### src/rtl/jpeg_parser.sv
// JPEG marker/header parser that forwards the entropy-coded scan bytes.
// Define JPEG_PARSER_UNSTUFF_EN to collapse FF 00 stuffing into a single FF.
module jpeg_parser #(
  parameter logic [15:0] IMG_WIDTH  = 16'd128,
  parameter logic [15:0] IMG_HEIGHT = 16'd128
) (
  input  logic        clk,
  input  logic        rst_n,
  input  logic [7:0]  jpeg_data,
  input  logic        jpeg_data_vaild,
  input  logic        jpeg_data_last,
  output logic [7:0]  Compress_data,
  output logic        Compress_data_vaild,
  output logic        Compress_data_last,
  output logic [15:0] img_width,
  output logic [15:0] img_height,
  output logic [3:0]  dqt_cnt,
  output logic [3:0]  dht_cnt,
  output logic        header_done,
  output logic        err,
  output logic [2:0]  err_code
);

  typedef enum logic [3:0] {
    IDLE, MARK_FF, MARK_ID, LEN_H, LEN_L, SKIP,
    SOF_BODY, SOS_BODY, DATA, DATA_FF, ERR
  } state_t;

  state_t      state, body_st;
  logic        in_hdr, sof_bad, pend_vld;
  logic [7:0]  len_hi, pend_data;
  logic [15:0] cnt;
  logic [2:0]  pos;

  logic        is_ff, is_rst, is_eoi, known;
  logic        fin, sof_bad_nx, trunc, fault;
  logic [15:0] len;
  logic [2:0]  ecode, code;

  assign is_ff  = jpeg_data == 8'hFF;
  assign is_rst = jpeg_data[7:3] == 5'b11010;
  assign is_eoi = jpeg_data == 8'hD9;
  assign known  = jpeg_data[7:4] == 4'hE
               || jpeg_data == 8'hDB
               || jpeg_data == 8'hC4
               || jpeg_data == 8'hC0
               || jpeg_data == 8'hDA;
  assign len    = {len_hi, jpeg_data};
  assign fin    = cnt == 16'd1;
  assign sof_bad_nx = sof_bad
    | (pos == 3'd0 && jpeg_data != 8'd8)
    | (pos == 3'd5 && jpeg_data != 8'd3);

  always_comb begin
    ecode = 3'd0;
    case (state)
      IDLE:
        if (!is_ff) ecode = 3'd1;
      MARK_FF:
        if (!is_ff) begin
          if (!in_hdr) begin
            if (jpeg_data != 8'hD8) ecode = 3'd1;
          end else if (!known) begin
            ecode = 3'd3;
          end
        end
      MARK_ID:
        if (!is_ff) ecode = 3'd3;
      LEN_L:
        if (len < 16'd2) ecode = 3'd2;
        else if (len == 16'd2 && body_st == SOF_BODY)
          ecode = 3'd4;
      SOF_BODY:
        if (fin && (sof_bad_nx || pos < 3'd5
            || img_height != IMG_HEIGHT
            || img_width != IMG_WIDTH))
          ecode = 3'd4;
      DATA_FF:
        if (!(jpeg_data == 8'h00 || is_rst || is_eoi))
          ecode = 3'd6;
      default: ;
    endcase
  end

  // Only the EOI byte itself may carry the end-of-stream flag.
  assign trunc = jpeg_data_last && state != ERR
              && !(state == DATA_FF && is_eoi);
  assign code  = (trunc && (ecode == 3'd0 || ecode == 3'd6))
               ? 3'd5 : ecode;
  assign fault = jpeg_data_vaild && code != 3'd0;

  always_ff @(posedge clk) begin
    if (!rst_n) begin
      state               <= IDLE;
      body_st             <= SKIP;
      in_hdr              <= 1'b0;
      sof_bad             <= 1'b0;
      pend_vld            <= 1'b0;
      pend_data           <= 8'd0;
      len_hi              <= 8'd0;
      cnt                 <= 16'd0;
      pos                 <= 3'd0;
      Compress_data       <= 8'd0;
      Compress_data_vaild <= 1'b0;
      Compress_data_last  <= 1'b0;
      img_width           <= 16'd0;
      img_height          <= 16'd0;
      dqt_cnt             <= 4'd0;
      dht_cnt             <= 4'd0;
      header_done         <= 1'b0;
      err                 <= 1'b0;
      err_code            <= 3'd0;
    end else begin
      Compress_data_vaild <= 1'b0;
      Compress_data_last  <= 1'b0;
      header_done         <= 1'b0;
      if (pend_vld) begin
        Compress_data       <= pend_data;
        Compress_data_vaild <= 1'b1;
        pend_vld            <= 1'b0;
      end
      if (fault) begin
        err                 <= 1'b1;
        err_code            <= code;
        in_hdr              <= 1'b0;
        pend_vld            <= 1'b0;
        Compress_data_vaild <= 1'b0;
        state <= jpeg_data_last ? IDLE : ERR;
      end else if (jpeg_data_vaild) begin
        case (state)
          IDLE: begin
            in_hdr <= 1'b0;
            state  <= MARK_FF;
          end
          MARK_FF:
            if (!is_ff) begin
              if (!in_hdr) begin
                in_hdr   <= 1'b1;
                dqt_cnt  <= 4'd0;
                dht_cnt  <= 4'd0;
                err      <= 1'b0;
                err_code <= 3'd0;
                state    <= MARK_ID;
              end else begin
                unique case (1'b1)
                  jpeg_data == 8'hC0: body_st <= SOF_BODY;
                  jpeg_data == 8'hDA: body_st <= SOS_BODY;
                  default:            body_st <= SKIP;
                endcase
                if (jpeg_data == 8'hDB && dqt_cnt != 4'd15)
                  dqt_cnt <= dqt_cnt + 4'd1;
                if (jpeg_data == 8'hC4 && dht_cnt != 4'd15)
                  dht_cnt <= dht_cnt + 4'd1;
                state <= LEN_H;
              end
            end
          MARK_ID: state <= MARK_FF;
          LEN_H: begin
            len_hi <= jpeg_data;
            state  <= LEN_L;
          end
          LEN_L: begin
            cnt     <= len - 16'd2;
            pos     <= 3'd0;
            sof_bad <= 1'b0;
            if (len == 16'd2) begin
              if (body_st == SOS_BODY) begin
                header_done <= 1'b1;
                state       <= DATA;
              end else begin
                state <= MARK_ID;
              end
            end else begin
              state <= body_st;
            end
          end
          SKIP: begin
            cnt <= cnt - 16'd1;
            if (fin) state <= MARK_ID;
          end
          SOF_BODY: begin
            cnt     <= cnt - 16'd1;
            sof_bad <= sof_bad_nx;
            if (pos != 3'd7) pos <= pos + 3'd1;
            case (pos)
              3'd1: img_height[15:8] <= jpeg_data;
              3'd2: img_height[7:0]  <= jpeg_data;
              3'd3: img_width[15:8]  <= jpeg_data;
              3'd4: img_width[7:0]   <= jpeg_data;
              default: ;
            endcase
            if (fin) state <= MARK_ID;
          end
          SOS_BODY: begin
            cnt <= cnt - 16'd1;
            if (fin) begin
              header_done <= 1'b1;
              state       <= DATA;
            end
          end
          DATA:
            if (is_ff) begin
              state <= DATA_FF;
            end else if (pend_vld) begin
              pend_data <= jpeg_data;
              pend_vld  <= 1'b1;
            end else begin
              Compress_data       <= jpeg_data;
              Compress_data_vaild <= 1'b1;
            end
          DATA_FF:
            if (is_eoi) begin
              Compress_data_last <= 1'b1;
              in_hdr             <= 1'b0;
              state              <= IDLE;
            end else if (is_rst) begin
              state <= DATA;
            end else begin
              Compress_data       <= 8'hFF;
              Compress_data_vaild <= 1'b1;
`ifndef JPEG_PARSER_UNSTUFF_EN
              // Stuffed zero follows the FF one cycle later.
              pend_data <= 8'h00;
              pend_vld  <= 1'b1;
`endif
              state <= DATA;
            end
          ERR:
            if (jpeg_data_last) state <= IDLE;
          default: state <= IDLE;
        endcase
      end
    end
  end

endmodule

### config.mk
export PLATFORM = asap7
export DESIGN_NAME = jpeg_parser
export DESIGN_NICKNAME = d
export VERILOG_FILES = /design/src/rtl/jpeg_parser.sv
export SDC_FILE = /design/constraint.sdc
export NUM_CORES = 1
export LEC_CHECK = 0
export ABC_CLOCK_PERIOD_IN_PS = 490
export BUFFER_PORTS_ARGS = -buffer_cell BUFx3_ASAP7_75t_R
export CAP_MARGIN = 20
export CORE_MARGIN = 1
export CORE_UTILIZATION = 35
export CORNER = TC
export CTS_CLUSTER_DIAMETER = 15
export DETAILED_ROUTE_END_ITERATION = 8
export SETUP_SLACK_MARGIN = 20.0
export SYNTH_ARGS = -nofsm -noshare
export SYNTH_HDL_FRONTEND = slang
export SYNTH_SLANG_ARGS = --single-unit
### constraint.sdc
# times in ps, capacitances in fF
create_clock -name clk -period 490 [get_ports clk]
set_input_delay 49 -clock clk [delete_from_list [all_inputs] [get_ports clk]]
set_output_delay 49 -clock clk [all_outputs]
set_load 1 [all_outputs]
==> Word-level counts from Yosys, hierarchy flattened <==
Cells that the tools add are included.
{ "word_totals": {"input_bits": 12, "ff_bits": 101, "wordCells": 218} }
{ "op_classes": {"n_reduce_logical": 54, "bitwise_logic": 7, "muxes": 76, "n_eq_ne": 53, "n_addsub": 5, "n_lt_le_gt_ge": 2} }
{ "ops": {"columns": ["operator", "n"], "rows": [
  ["8-bit two-way mux", 11],
  ["4-bit two-way mux", 15],
  ["8-bit == test, second input constant", 6],
  ["3-bit two-way mux", 13],
  ["4-bit case mux with 9 select lines", 1],
  ["16-bit by 8-bit inequality test with 1-bit output, second input constant", 2],
  ["16-bit case mux with 2 select lines", 1],
  ["8-bit case mux with 2 select lines", 2],
  ["4-bit AND reduction", 7],
  ["4-bit by 3-bit == test with 1-bit output, second input constant", 6],
  ["1-bit two-way mux", 23],
  ["3-bit case mux with 6 select lines", 1],
  ["16-bit by 1-bit == test with 1-bit output, second input constant", 1],
  ["16-bit by 2-bit == test with 1-bit output, second input constant", 1],
  ["4-bit == test, second input constant", 4],
  ["16-bit by 2-bit < comparator with 1-bit output, second input constant", 1],
  ["16-bit by 1-bit subtractor with 16-bit output, second input constant", 1],
  ["16-bit by 2-bit subtractor with 16-bit output, second input constant", 1],
  ["3-bit inequality test, second input constant", 5],
  ["5-bit AND reduction", 3],
  ["2-bit inequality test, second input constant", 7],
  ["4-bit inequality test, second input constant", 3],
  ["1-bit logical AND", 11],
  ["1-bit logical OR", 10],
  ["33 further kinds", 61]
]} }

==> Depth between registers and ports, before layout <==
Gate-level depths: netlist of the first run.
{ "logic_depth": {"depth_word": 18, "depth_mapped": 12} }

==> Least setup slack after synthesis of the first run <==
Ideal clock, no wire load.
{ "synth_path": {"kind": "input port to flip-flop", "start": "input jpeg_data[7]", "end": "register len_hi[6]", "required_time_ps": 469.9, "path_slack_ps": 93.9, "n_path_buf": 2, "arrival_time_ps": 375.9, "path_stages": 10, "path_cell_list": "OR4x1 -> OR5x1 -> AO221x1 -> OA31x2 -> OR3x1 -> OR4x1 -> BUFx6f -> BUFx12f -> NAND2x1 -> OA211x2"} }
{ "synth_via": {"elab_chain_cells": 18, "word_cells_on_any_way": 52} }
{ "synth_rtl": {"columns": ["item", "line_no", "source"], "rows": [
  ["start: declaration", "9", "input logic [7:0] jpeg_data,"],
  ["8-bit by 4-bit inequality test with 1-bit output", "51", "| (pos == 3'd0 && jpeg_data != 8'd8)"],
  ["1-bit logical AND", "51", null],
  ["1-bit OR", "51", null],
  ["1-bit OR", "52", "| (pos == 3'd5 && jpeg_data != 8'd3);"],
  ["1-bit logical OR", "74", "if (fin && (sof_bad_nx || pos < 3'd5"],
  ["1-bit logical OR", "75", "|| img_height != IMG_HEIGHT"],
  ["1-bit logical OR", "76", "|| img_width != IMG_WIDTH))"],
  ["1-bit logical AND", "74", null],
  ["(+2 left out)", null, null],
  ["3-bit == test / 3-bit logical NOT (equally long branches)", "88", "assign code = (trunc && (ecode == 3'd0 || ecode == 3'd6))"],
  ["1-bit logical OR", "88", null],
  ["1-bit logical AND", "88", null],
  ["3-bit two-way mux *", "89", "? 3'd5 : ecode;"],
  ["3-bit nonzero test *", "90", "assign fault = jpeg_data_vaild && code != 3'd0;"],
  ["1-bit logical AND *", "90", null],
  ["1-bit NOT (no line) *", null, null],
  ["3-bit AND reduction (no line) *", null, null],
  ["end signal: assignment", "159", "len_hi <= jpeg_data;"],
  ["end: declaration", "31", "logic [7:0] len_hi, pend_data;"]
]} }
Every way passes the cells marked *; elsewhere a longest branch is shown, timed or not.
A chain may end at the register's enable or synchronous reset.

==> Worst setup path after layout of the first run <==
{ "layout_path": {"start": "register state[3]", "end": "register img_width[15]"} }
{ "layout_via": {"elab_chain_cells": 10, "word_cells_on_any_way": 21} }
{ "layout_rtl": {"columns": ["item", "line_no", "source"], "rows": [
  ["start: declaration", "29", "state_t state, body_st;"],
  ["start signal: assignment", "128", "state <= jpeg_data_last ? IDLE : ERR;"],
  ["start signal: assignment", "174", "state <= body_st;"],
  ["4-bit == test, or another cell as far along", "56, 87", null],
  ["3-bit case mux with 6 select lines / 1-bit logical AND (equally long branches)", "56, 87", null],
  ["3-bit == test, or another cell as far along", "88", null],
  ["1-bit logical OR / 1-bit logical AND (equally long branches)", "88, 87", null],
  ["1-bit logical AND", "88", null],
  ["3-bit two-way mux", "89", null],
  ["3-bit nonzero test", "90", null],
  ["1-bit logical AND", "90", null],
  ["1-bit NOT (no line)", null, null],
  ["4-bit AND reduction (no line) *", null, null],
  ["end signal: assignment", "188", "3'd3: img_width[15:8] <= jpeg_data;"],
  ["end: declaration", "15", "output logic [15:0] img_width,"]
]} }
Marks and branches as above.

==> impl_metrics.py, run 1 <==
metrics = {
    "outcome": {
        "status": "complete, no violations",
    },
    "floorplan": {
        "start_util": 0.358,
        "die_y_um": 18.0,
        "die_w_um": 18.0,
        "placeableCoreArea_sq_um": 249,
        "io_pins": 67,
        "die_area_sq_um": 323,
        "rows": 58,
    },
    "power_and_ir_drop": {
        "power_density_nw_per_um2": 5450,
        "p_leak_nw": 104,
        "ir_drop_v": 0.00183,
    },
    "grt": {
        "grtUsageTotal": 0.0800,
        "grt_pass1_wl_um": 3360,
        "grt_pass1_vias": 6400,
        "grt_overflow": 0,
        "grt_max_degree": 62,
    },
    "timing": {
        "fmax_ghz": 2.33,
        "hold_viol_final": 0,
        "post-route-period-util": 0.875,
        "rsz0062_at_grt": "false",
        "period_needed_ps": 429,
        "tightestPinTransition_ps": 166,
        "tns_ps": 0,
        "slew_headroom": 0.482,
        "finClkSkew_ps": 6.04,
        "setup_viol_count_final": 0,
        "slew_violations": 0,
    },
    "yosys": {
        "synth_common_cells": "INVx1 (100), DFFHQNx1 (99), AO21x1 (88)",
        "yosysWarnings": 1,
        "synth.net_count": 780,
        "synth.area.top_cells": "DFFHQNx1 (32%), AO21x1 (8.6%), AND3x1 (6.0%), OA21x2 (5.0%), INVx1 (4.9%)",
        "synth_area_sq_um": 89.3,
        "synth_top_area_cell": "DFFHQNx1",
        "ys_ff_latch": 99,
        "postSynthCellCount": 768,
        "postSynthAreaPerCell_sq_um": 0.116,
        "ys_seq_area_frac": 0.323,
        "synth_async_sr_flop_share": 0,
        "synth_ff_type": "DFFHQNx1",
        "yosysMostFrequentCell": "INVx1",
        "synth_cell_types": 35,
        "netlist.area_leader.share": 0.323,
    },
    "clocking": {
        "cts_root_buffer": "BUFx4",
        "path_clk_slew_ps": 31,
        "cts_buffers": 9,
        "cts.hold.buffers_added": 0,
        "clock_sinks": 99,
        "cts_setup_buffers": 0,
        "clk_path_buf_depth": 2,
        "h-tree-depth": 3,
        "clk_latency_ps": 69,
        "cts_tree": "done",
        "ctsResizeCount": 0,
    },
    "cells_and_area": {
        "final_cells": 934,
        "diodes": 0,
        "final_nets": 826,
        "layout-drive-gt1-share": 0.315,
        "synthToLayoutAreaGrowth_pct": 10.0,
    },
    "route": {
        "wirelength_um": 2160,
        "drtAntennaViolNets": 0,
        "drc_errors": 0,
        "first_pass_iters": 4,
        "wl_m4_um": 212,
        "wl_m2_um": 859,
        "via_count": 7182,
        "dr.first_iter.drc_count": 249,
        "viasPerCell": 7.69,
        "wl_m3_um": 1050,
        "routedWlPerCell_um": 2.31,
    },
    "setup_path": {
        "end_kind": "flip-flop",
        "crit_required_ps": 545,
        "slowest_stage": "DFFHQNx1",
        "crit_type": "reg2reg",
        "ff2ff_path_depth": 8,
        "cp.arrival_ps": 484,
        "start_kind": "flip-flop",
        "crit_fanout": 9,
        "crit_chain": "NAND2x1, OR4x1, OR4x1, OA21x2, OA21x2, AND5x1, NAND2x1, OA211x2",
        "max_stage_delay_ps": 84,
    },
    "placed_design": {
        "io_buffers": 66,
        "dpl.hpwl_um": 1570,
        "place_inst": 919,
        "gp_congestion": 0.568,
    },
    "flow_run": {
        "cap_viol_max_count": 0,
    },
    "worst_hold_path": {
        "holdPathStages": 2,
        "min_path_type": "in2reg",
    },
}
-- stage by stage --
step	worst slack [ps]	hold WS (ps)	utilization	cell area (sq um)	total power (W)
2_1_floorplan	93.9	63.0	-	89.3	0.000368
3_3_place_gp	42.0	69.2	0.386	96.2	0.000386
3_5_place_dp	38.7	70.1	0.386	96.2	0.000386
4_1_cts	65.5	7.64	0.394	98.3	0.000537
5_1_grt	46.7	4.65	0.394	98.3	0.000550
6_report	61.1	8.91	0.394	98.3	0.000536
-- metal layers --
layer	vias to the layer above	global-route usage	part of all wire
M7	-	0	0
M4	59	0.0285	0.098
M6	0	0	0
M5	0	0.0131	0.016
M3	393	0.159	0.49
M2	3907	0.189	0.40
M1	2823	-	-
-- cell type report --
cell class	count	area [sq um]
multi-input combinational	518	52.0
sequential	99	28.9
clock buffer	14	1.95
timing repair buffer	85	7.55
clock inverter	1	0.117
fill	1219	151
tap	116	3.38
inverter	101	4.43
-- critical path: cells and delay by family (launching register included) --
kind             cells  cell delay (ps)
flip-flops           1               84
AND/OR/NAND/NOR      5              220
AO/OA/AOI/OAI        3              106
-- final timing paths --
check / slack (ps) / to / start
max: 61 / img_width[15] / state[3]
max reg2reg: 61 / img_width[15] / state[3]
min: 9 / err_code[0] / jpeg_data_vaild
min reg2reg: 68 / err_code[1] / err_code[1]
-- layout by cell type, fill, tap and decap left out, drive strengths merged --
| cell type | netlist | layout |
|---|---|---|
| AND2 | 49 | 49 |
| AND3 | 61 | 61 |
| AND4 | 39 | 39 |
| AND5 | 16 | 16 |
| AO21 | 88 | 88 |
| AO221 | 1 | 1 |
| AO31 | 1 | 1 |
| AO32 | 15 | 15 |
| AO33 | 2 | 2 |
| AOI21 | 16 | 16 |
| AOI211 | 2 | 2 |
| AOI22 | 1 | 1 |
| AOI221 | 1 | 1 |
| BUF | 50 | 99 |
| DFFHQN | 99 | 99 |
| INV | 101 | 102 |
| NAND2 | 38 | 38 |
| NAND3 | 4 | 4 |
| NOR2 | 20 | 20 |
| NOR3 | 3 | 3 |
| OA21 | 44 | 44 |
| OA211 | 36 | 36 |
| OA22 | 1 | 1 |
| OA31 | 2 | 2 |
| OAI21 | 6 | 6 |
| OR2 | 10 | 10 |
| OR3 | 23 | 23 |
| OR4 | 21 | 21 |
| OR5 | 6 | 6 |
| XNOR2 | 8 | 8 |
| XOR2 | 4 | 4 |
-- sequential cells by signal, indices dropped and copies added, names as in the netlist --
register	flops
Compress_data	8
dqt_cnt	4
in_hdr	1
header_done	1
Compress_data_vaild	1
pend_data	8
err_code	3
state	4
pos	3
Compress_data_last	1
len_hi	8
cnt	16
sof_bad	1
img_width	16
dht_cnt	4
img_height	16
body_st	2
pend_vld	1
err	1
-- cells by family after synthesis --
family | count (synthesis) | synth area share
and+or+nand+nor | 290 | 0.307
AOI/OAI and AO/OA | 216 | 0.254
xor gates and xnor gates | 12 | 0.0215
DFF | 99 | 0.323
buffers and inverters | 151 | 0.0951
-- where the power goes --
group / switching (W) / internal [W]
Clock: 0.0000818 / 0.0000777
Sequential: 0.00000457 / 0.000245
Combinational: 0.0000701 / 0.0000570
Total: 0.000157 / 0.000379
Power figures use the tool's default switching activity.
==> inputs of run 2 (changes only) <==
- ABC_AREA: unset -> 1
- GPL_ROUTABILITY_DRIVEN: unset -> 0
==> run 2 against run 1 <==
Effect of this change:
- global-route usage is 0.14 points higher
- cell area rose by 22%
- largest cell class unchanged
- die area rose by 21%
- sequential share of layout area shrank 5.3 points
- clock skew grew 2.7 ps
- highest routed layer is now M7
- critical path depth is 5 higher
- total power fell by 4.9%
- final cell count increased by 21%
==> impl_metrics.py, run 2 <==
metrics = {
    "outcome": {
        "status": "complete, no violations",
    },
    "clocking": {
        "cts_root_buffer": "BUFx4",
        "cts_buffers": 9,
        "clock_sinks": 99,
        "ctsResizeCount": 0,
        "h-tree-depth": 3,
        "cts_setup_buffers": 0,
        "clk_latency_ps": 74,
        "cts.hold.buffers_added": 0,
        "clk_path_buf_depth": 2,
        "cts_tree": "done",
        "path_clk_slew_ps": 39,
    },
    "floorplan": {
        "die_w_um": 19.8,
        "rows": 65,
        "placeableCoreArea_sq_um": 312,
        "start_util": 0.356,
        "die_y_um": 19.8,
        "io_pins": 67,
        "die_area_sq_um": 392,
    },
    "timing": {
        "setup_viol_count_final": 0,
        "fmax_ghz": 2.22,
        "slew_headroom": 0.441,
        "post-route-period-util": 0.918,
        "slew_violations": 0,
        "tns_ps": 0,
        "finClkSkew_ps": 8.73,
        "hold_viol_final": 0,
        "rsz0062_at_grt": "false",
        "layout_setup_ws_ps": 40.4,
        "tightestPinTransition_ps": 179,
        "period_needed_ps": 450,
    },
    "yosys": {
        "synth.area.top_cells": "DFFHQNx1 (26%), AOI21x1 (11%), NAND3x1 (8.1%), OAI21x1 (7.3%), NOR2x1 (7.2%)",
        "synth_comb_area_leader": "simple AND/OR/NAND/NOR gates",
        "synth_fa_ha_area_frac": 0,
        "synth_top_area_cell": "DFFHQNx1",
        "synth_ff_type": "DFFHQNx1",
        "netlist.area_leader.share": 0.260,
        "synth_cell_types": 37,
        "postSynthAreaPerCell_sq_um": 0.117,
        "synthSimpleGateAreaFrac": 0.354,
        "postSynthCellCount": 950,
        "synth_area_sq_um": 111,
        "synth_compound_gate_area_share": 0.280,
        "ys_seq_area_frac": 0.260,
        "yosysMostFrequentCell": "INVx1",
        "yosysWarnings": 1,
        "synth_common_cells": "INVx1 (125), AOI21x1 (106), DFFHQNx1 (99)",
        "synth_async_sr_flop_share": 0,
        "ys_ff_latch": 99,
        "synth-xor-area-share": 0.00578,
        "synth.net_count": 962,
    },
    "power_and_ir_drop": {
        "clockPowerShare": 0.320,
        "p_sw_w": 0.000174,
        "pwr-share-comb": 0.201,
        "power_frac_seq": 0.479,
        "sw_frac_of_total": 0.342,
        "power_density_nw_per_um2": 4250,
        "p_leak_nw": 116,
        "ir_drop_v": 0.00133,
        "p_int_w": 0.000335,
    },
    "cells_and_area": {
        "final_cells": 1134,
        "largest_registers": "cnt x16, img_height x16, img_width x16",
        "multiInputGateArea_sq_um": 70.9,
        "fill_cells": 1558,
        "synthToLayoutAreaGrowth_pct": 8.19,
        "final_nets": 1011,
        "layout_commonest_cell": "INVx1",
        "final_cell_mix": "INVx1 (124), AOI21x1 (106), DFFHQNx1 (99)",
        "layout-drive-gt1-share": 0.192,
        "regArea_sq_um": 28.9,
        "diodes": 0,
    },
    "route": {
        "routedWlPerCell_um": 2.30,
        "via_count": 8259,
        "viasPerCell": 7.28,
        "dr.first_iter.drc_count": 183,
        "drc_errors": 0,
        "wirelength_um": 2610,
        "first_pass_iters": 4,
        "drtAntennaViolNets": 0,
    },
    "placed_design": {
        "dpl.hpwl_um": 1990,
        "io_buffers": 66,
        "place_inst": 1118,
        "dp_slack_ps": 45.9,
    },
    "grt": {
        "grtUsageTotal": 0.0815,
        "grt_max_degree": 43,
        "grt_pass1_wl_um": 4030,
        "grt_pass1_vias": 7613,
        "grt_overflow": 0,
    },
    "setup_path": {
        "reg2reg_from": "state[1]",
        "startpoint": "state[1]",
        "crit_type": "reg2reg",
        "end_kind": "flip-flop",
        "crit_required_ps": 546,
        "start_kind": "flip-flop",
        "cp.arrival_ps": 505,
        "crit_fanout": 19,
    },
    "flow_run": {
        "cap_viol_max_count": 0,
    },
    "worst_hold_path": {
        "hp-start": "jpeg_data[7]",
        "min_path_type": "in2reg",
    },
}
-- run 2: cell count changes after synthesis, sizes merged, moves of 30 or more --
cell	previous run	this run
NAND3	4	58
OA211	36	1
OA21	44	13
INV	101	135
AND4	39	9
NOR2	20	101
NAND2	38	93
AND3	61	29
OAI21	6	69
AOI21	16	106
-- run 2: layer usage --
layer / track usage / up-vias / wire (um)
M1: - / 3241 / -
M2: 0.189 / 4529 / 1020
M3: 0.167 / 419 / 1300
M4: 0.0198 / 66 / 221
M5: 0.0171 / 2 / 59
M6: 0 / 2 / 0
M7: 0.00116 / - / 4
-- run 2: worst max-delay path, cell delays in order, from the launching register on --
cell	delay [ps]
DFFHQNx1	69
INVx1	21
NOR2x1	34
AND2x2	42
OAI21x1	15
NOR3x1	23
AOI21x1	18
NAND2x1	15
AOI21x1	31
NAND3x2	25
BUFx3	34
NOR2x2	55
OAI21x1	27
AOI21x1	14
-- run 2: area by class of cell --
class,instances,share of cell area
multi-input cells,665,0.591
flip-flops and latches,99,0.241
repair buffers,89,0.0668
inverters,135,0.0513
well taps,130,0.0316
clock buffers,10,0.0113
clock inverters,6,0.00765
-- run 2: final timing paths --
kind,end,slack [ps],depth (start not counted)
max,cnt[15],40,13
min,img_width[15],11,3
min reg2reg,dht_cnt[2],65,2
max reg2reg,cnt[15],40,13
-- run 2: metrics by stage --
step / hold slack, ps / power [W] / cell area [sq um] / utilization
finish: 10.9 / 0.000509 / 120 / 0.385
global route: 9.64 / 0.000522 / 120 / 0.385
CTS: 11.1 / 0.000512 / 120 / 0.385
detailed placement: 65.9 / 0.000357 / 118 / 0.378
global placement: 65.7 / 0.000357 / 118 / 0.378
floorplan: 61.2 / 0.000345 / 111 / -
-- run 2: cells by family after synthesis --
logic type	after synthesis
buffers and inverters	186
AOI/OAI and AO/OA	284
and+or+nand+nor	377
xor gates and xnor gates	4
DFF	99
-- run 2: power by group through the flow --
| stage | sequential [W] | clock, W | combinational, W |
|---|---|---|---|
| 2_1_floorplan | 0.000254 | 0 | 0.0000910 |
| 3_3_place_gp | 0.000255 | 0 | 0.000102 |
| 4_1_cts | 0.000244 | 0.000165 | 0.000102 |
| 6_report | 0.000244 | 0.000163 | 0.000102 |
| 3_5_place_dp | 0.000255 | 0 | 0.000102 |
| 5_1_grt | 0.000244 | 0.000171 | 0.000107 |
==> inputs of run 3 (changes only) <==
- ABC_CLOCK_PERIOD_IN_PS: 490 -> 440
- CORE_MARGIN: 1 -> unset
- clock period: 490 -> 440 ps (I/O delays scaled with it)
==> run 3 against run 2 <==
Effect of this change:
- sequential cell count unchanged
- worst setup slack got worse by 8.7 ps
- wire length down 1.5%
- sequential share of layout area down 0.34 points
- cell area grew 1.5%
- non-clock buffer count grew 19
==> impl_metrics.py, run 3 (same netlist as run 2, synthesis figures left out) <==
metrics = {
    "outcome": {
        "status": "complete, no violations",
    },
    "power_and_ir_drop": {
        "power_density_nw_per_um2": 4470,
        "p_leak_nw": 120,
        "power.total_w": 0.000545,
        "ir_drop_v": 0.00143,
    },
    "flow_run": {
        "cap_viol_max_count": 0,
    },
    "setup_path": {
        "crit_chain": "INVx2, BUFx3, NAND2x1, NOR2x1, AND4x1, OAI21x1, NAND2x1, AOI21x1, NAND3x2, INVx3, BUFx3, AO21x1, AOI21x1",
        "slowest_stage": "DFFHQNx1",
        "crit_required_ps": 494,
        "crit_fanout": 18,
        "start_kind": "flip-flop",
        "max_stage_delay_ps": 68,
        "cp.arrival_ps": 463,
        "crit_type": "reg2reg",
        "end_kind": "flip-flop",
    },
    "route": {
        "wl_m4_um": 188,
        "first_pass_iters": 4,
        "top_layer_used": "M5",
        "drtAntennaViolNets": 0,
        "via_count": 8162,
        "drc_errors": 0,
        "routedWlPerCell_um": 2.23,
        "wl_m3_um": 1280,
        "viasPerCell": 7.08,
        "wirelength_um": 2570,
        "wl_m2_um": 1050,
        "dr.first_iter.drc_count": 189,
    },
    "cells_and_area": {
        "final_nets": 1030,
        "fill_cells": 1573,
        "synthToLayoutAreaGrowth_pct": 9.79,
        "layout-drive-gt1-share": 0.213,
        "final_util": 0.391,
        "layout_commonest_cell": "INVx1",
        "regArea_sq_um": 28.9,
        "largest_registers": "cnt x16, img_height x16, img_width x16",
        "final_cell_mix": "INVx1 (121), AOI21x1 (106), BUFx3 (101)",
        "diodes": 0,
        "multiInputGateArea_sq_um": 71.1,
    },
    "placed_design": {
        "dpl.hpwl_um": 1970,
        "io_buffers": 66,
    },
    "clocking": {
        "cts.hold.buffers_added": 0,
        "clk_path_buf_depth": 2,
        "clock_sinks": 99,
        "cts_root_buffer": "BUFx4",
        "cts_tree": "done",
        "path_clk_slew_ps": 30,
        "clk_latency_ps": 70,
        "h-tree-depth": 3,
        "cts_buffers": 9,
    },
    "floorplan": {
        "rows": 65,
        "io_pins": 67,
        "placeableCoreArea_sq_um": 312,
        "die_w_um": 19.8,
        "die_y_um": 19.8,
        "die_area_sq_um": 392,
        "start_util": 0.356,
    },
    "grt": {
        "grt_overflow": 0,
        "grt_pass1_wl_um": 4010,
        "grtUsageTotal": 0.0810,
        "grt_max_degree": 46,
        "grt_pass1_vias": 7505,
    },
    "timing": {
        "slew_violations": 0,
        "post-route-period-util": 0.928,
        "tightestPinTransition_ps": 145,
        "slew_headroom": 0.547,
        "period_needed_ps": 408,
        "finClkSkew_ps": 6.68,
        "rsz0062_at_grt": "false",
        "setup_viol_count_final": 0,
        "hold_viol_final": 0,
        "worst_hold_slack_ps": 8.51,
        "fmax_ghz": 2.45,
        "tns_ps": 0,
    },
    "worst_hold_path": {
        "min_path_type": "in2reg",
    },
}
## run 3: what timing repair did
action,in CTS,in global routing
pin swaps,1,2
gates resized for setup,5,7
setup buffers,4,6
setup endpoints to repair,50,66
## run 3: power breakdown
| group | switching [W] | total, W | internal (W) |
|---|---|---|---|
| combinational | 0.0000817 | 0.000120 | 0.0000382 |
| sequential | 0.00000249 | 0.000272 | 0.000269 |
| clock | 0.000101 | 0.000153 | 0.0000514 |
## run 3: cell type report
class                   count  area share
multi-input cells         665       0.584
flip-flops and latches     99       0.237
repair buffers            108      0.0819
inverters                 135      0.0509
well taps                 130      0.0311
clock buffers              11     0.00910
clock inverters             5     0.00623
## run 3: metrics by stage
stage	instance area, sq um	instances	setup WS, ps
2_1_floorplan	111	950	43.1
3_3_place_gp	119	1127	6.05
3_5_place_dp	119	1127	6.57
4_1_cts	121	1147	21.8
5_1_grt	122	1153	20.8
6_report	122	1153	31.6
## run 3: path summary, 6_finish.rpt
kind / start / endpoint / slack [ps] / cells after the start
worst max-delay path: state[1] / cnt[12] / 32 / 13
worst min-delay path: jpeg_data_last / state[3] / 9 / 4
worst max register to register: state[1] / cnt[12] / 32 / 13
worst min register to register: dht_cnt[3] / dht_cnt[3] / 66 / 2
## run 3: worst max-delay path: cells and delay by family, from the launching register on
kind                   cells  cell delay [ps]
buffers and inverters      4               89
AO/OA/AOI/OAI              4               85
flip-flops                 1               68
AND/OR/NAND/NOR            5              142
## run 3: per-layer routing
layer  global-route usage  vias to the layer above
M1                      -                     3279
M3                  0.165                      343
M7                      0                        -
M6                      0                        0
M4                 0.0161                       49
M5                 0.0185                        0
M2                  0.192                     4491
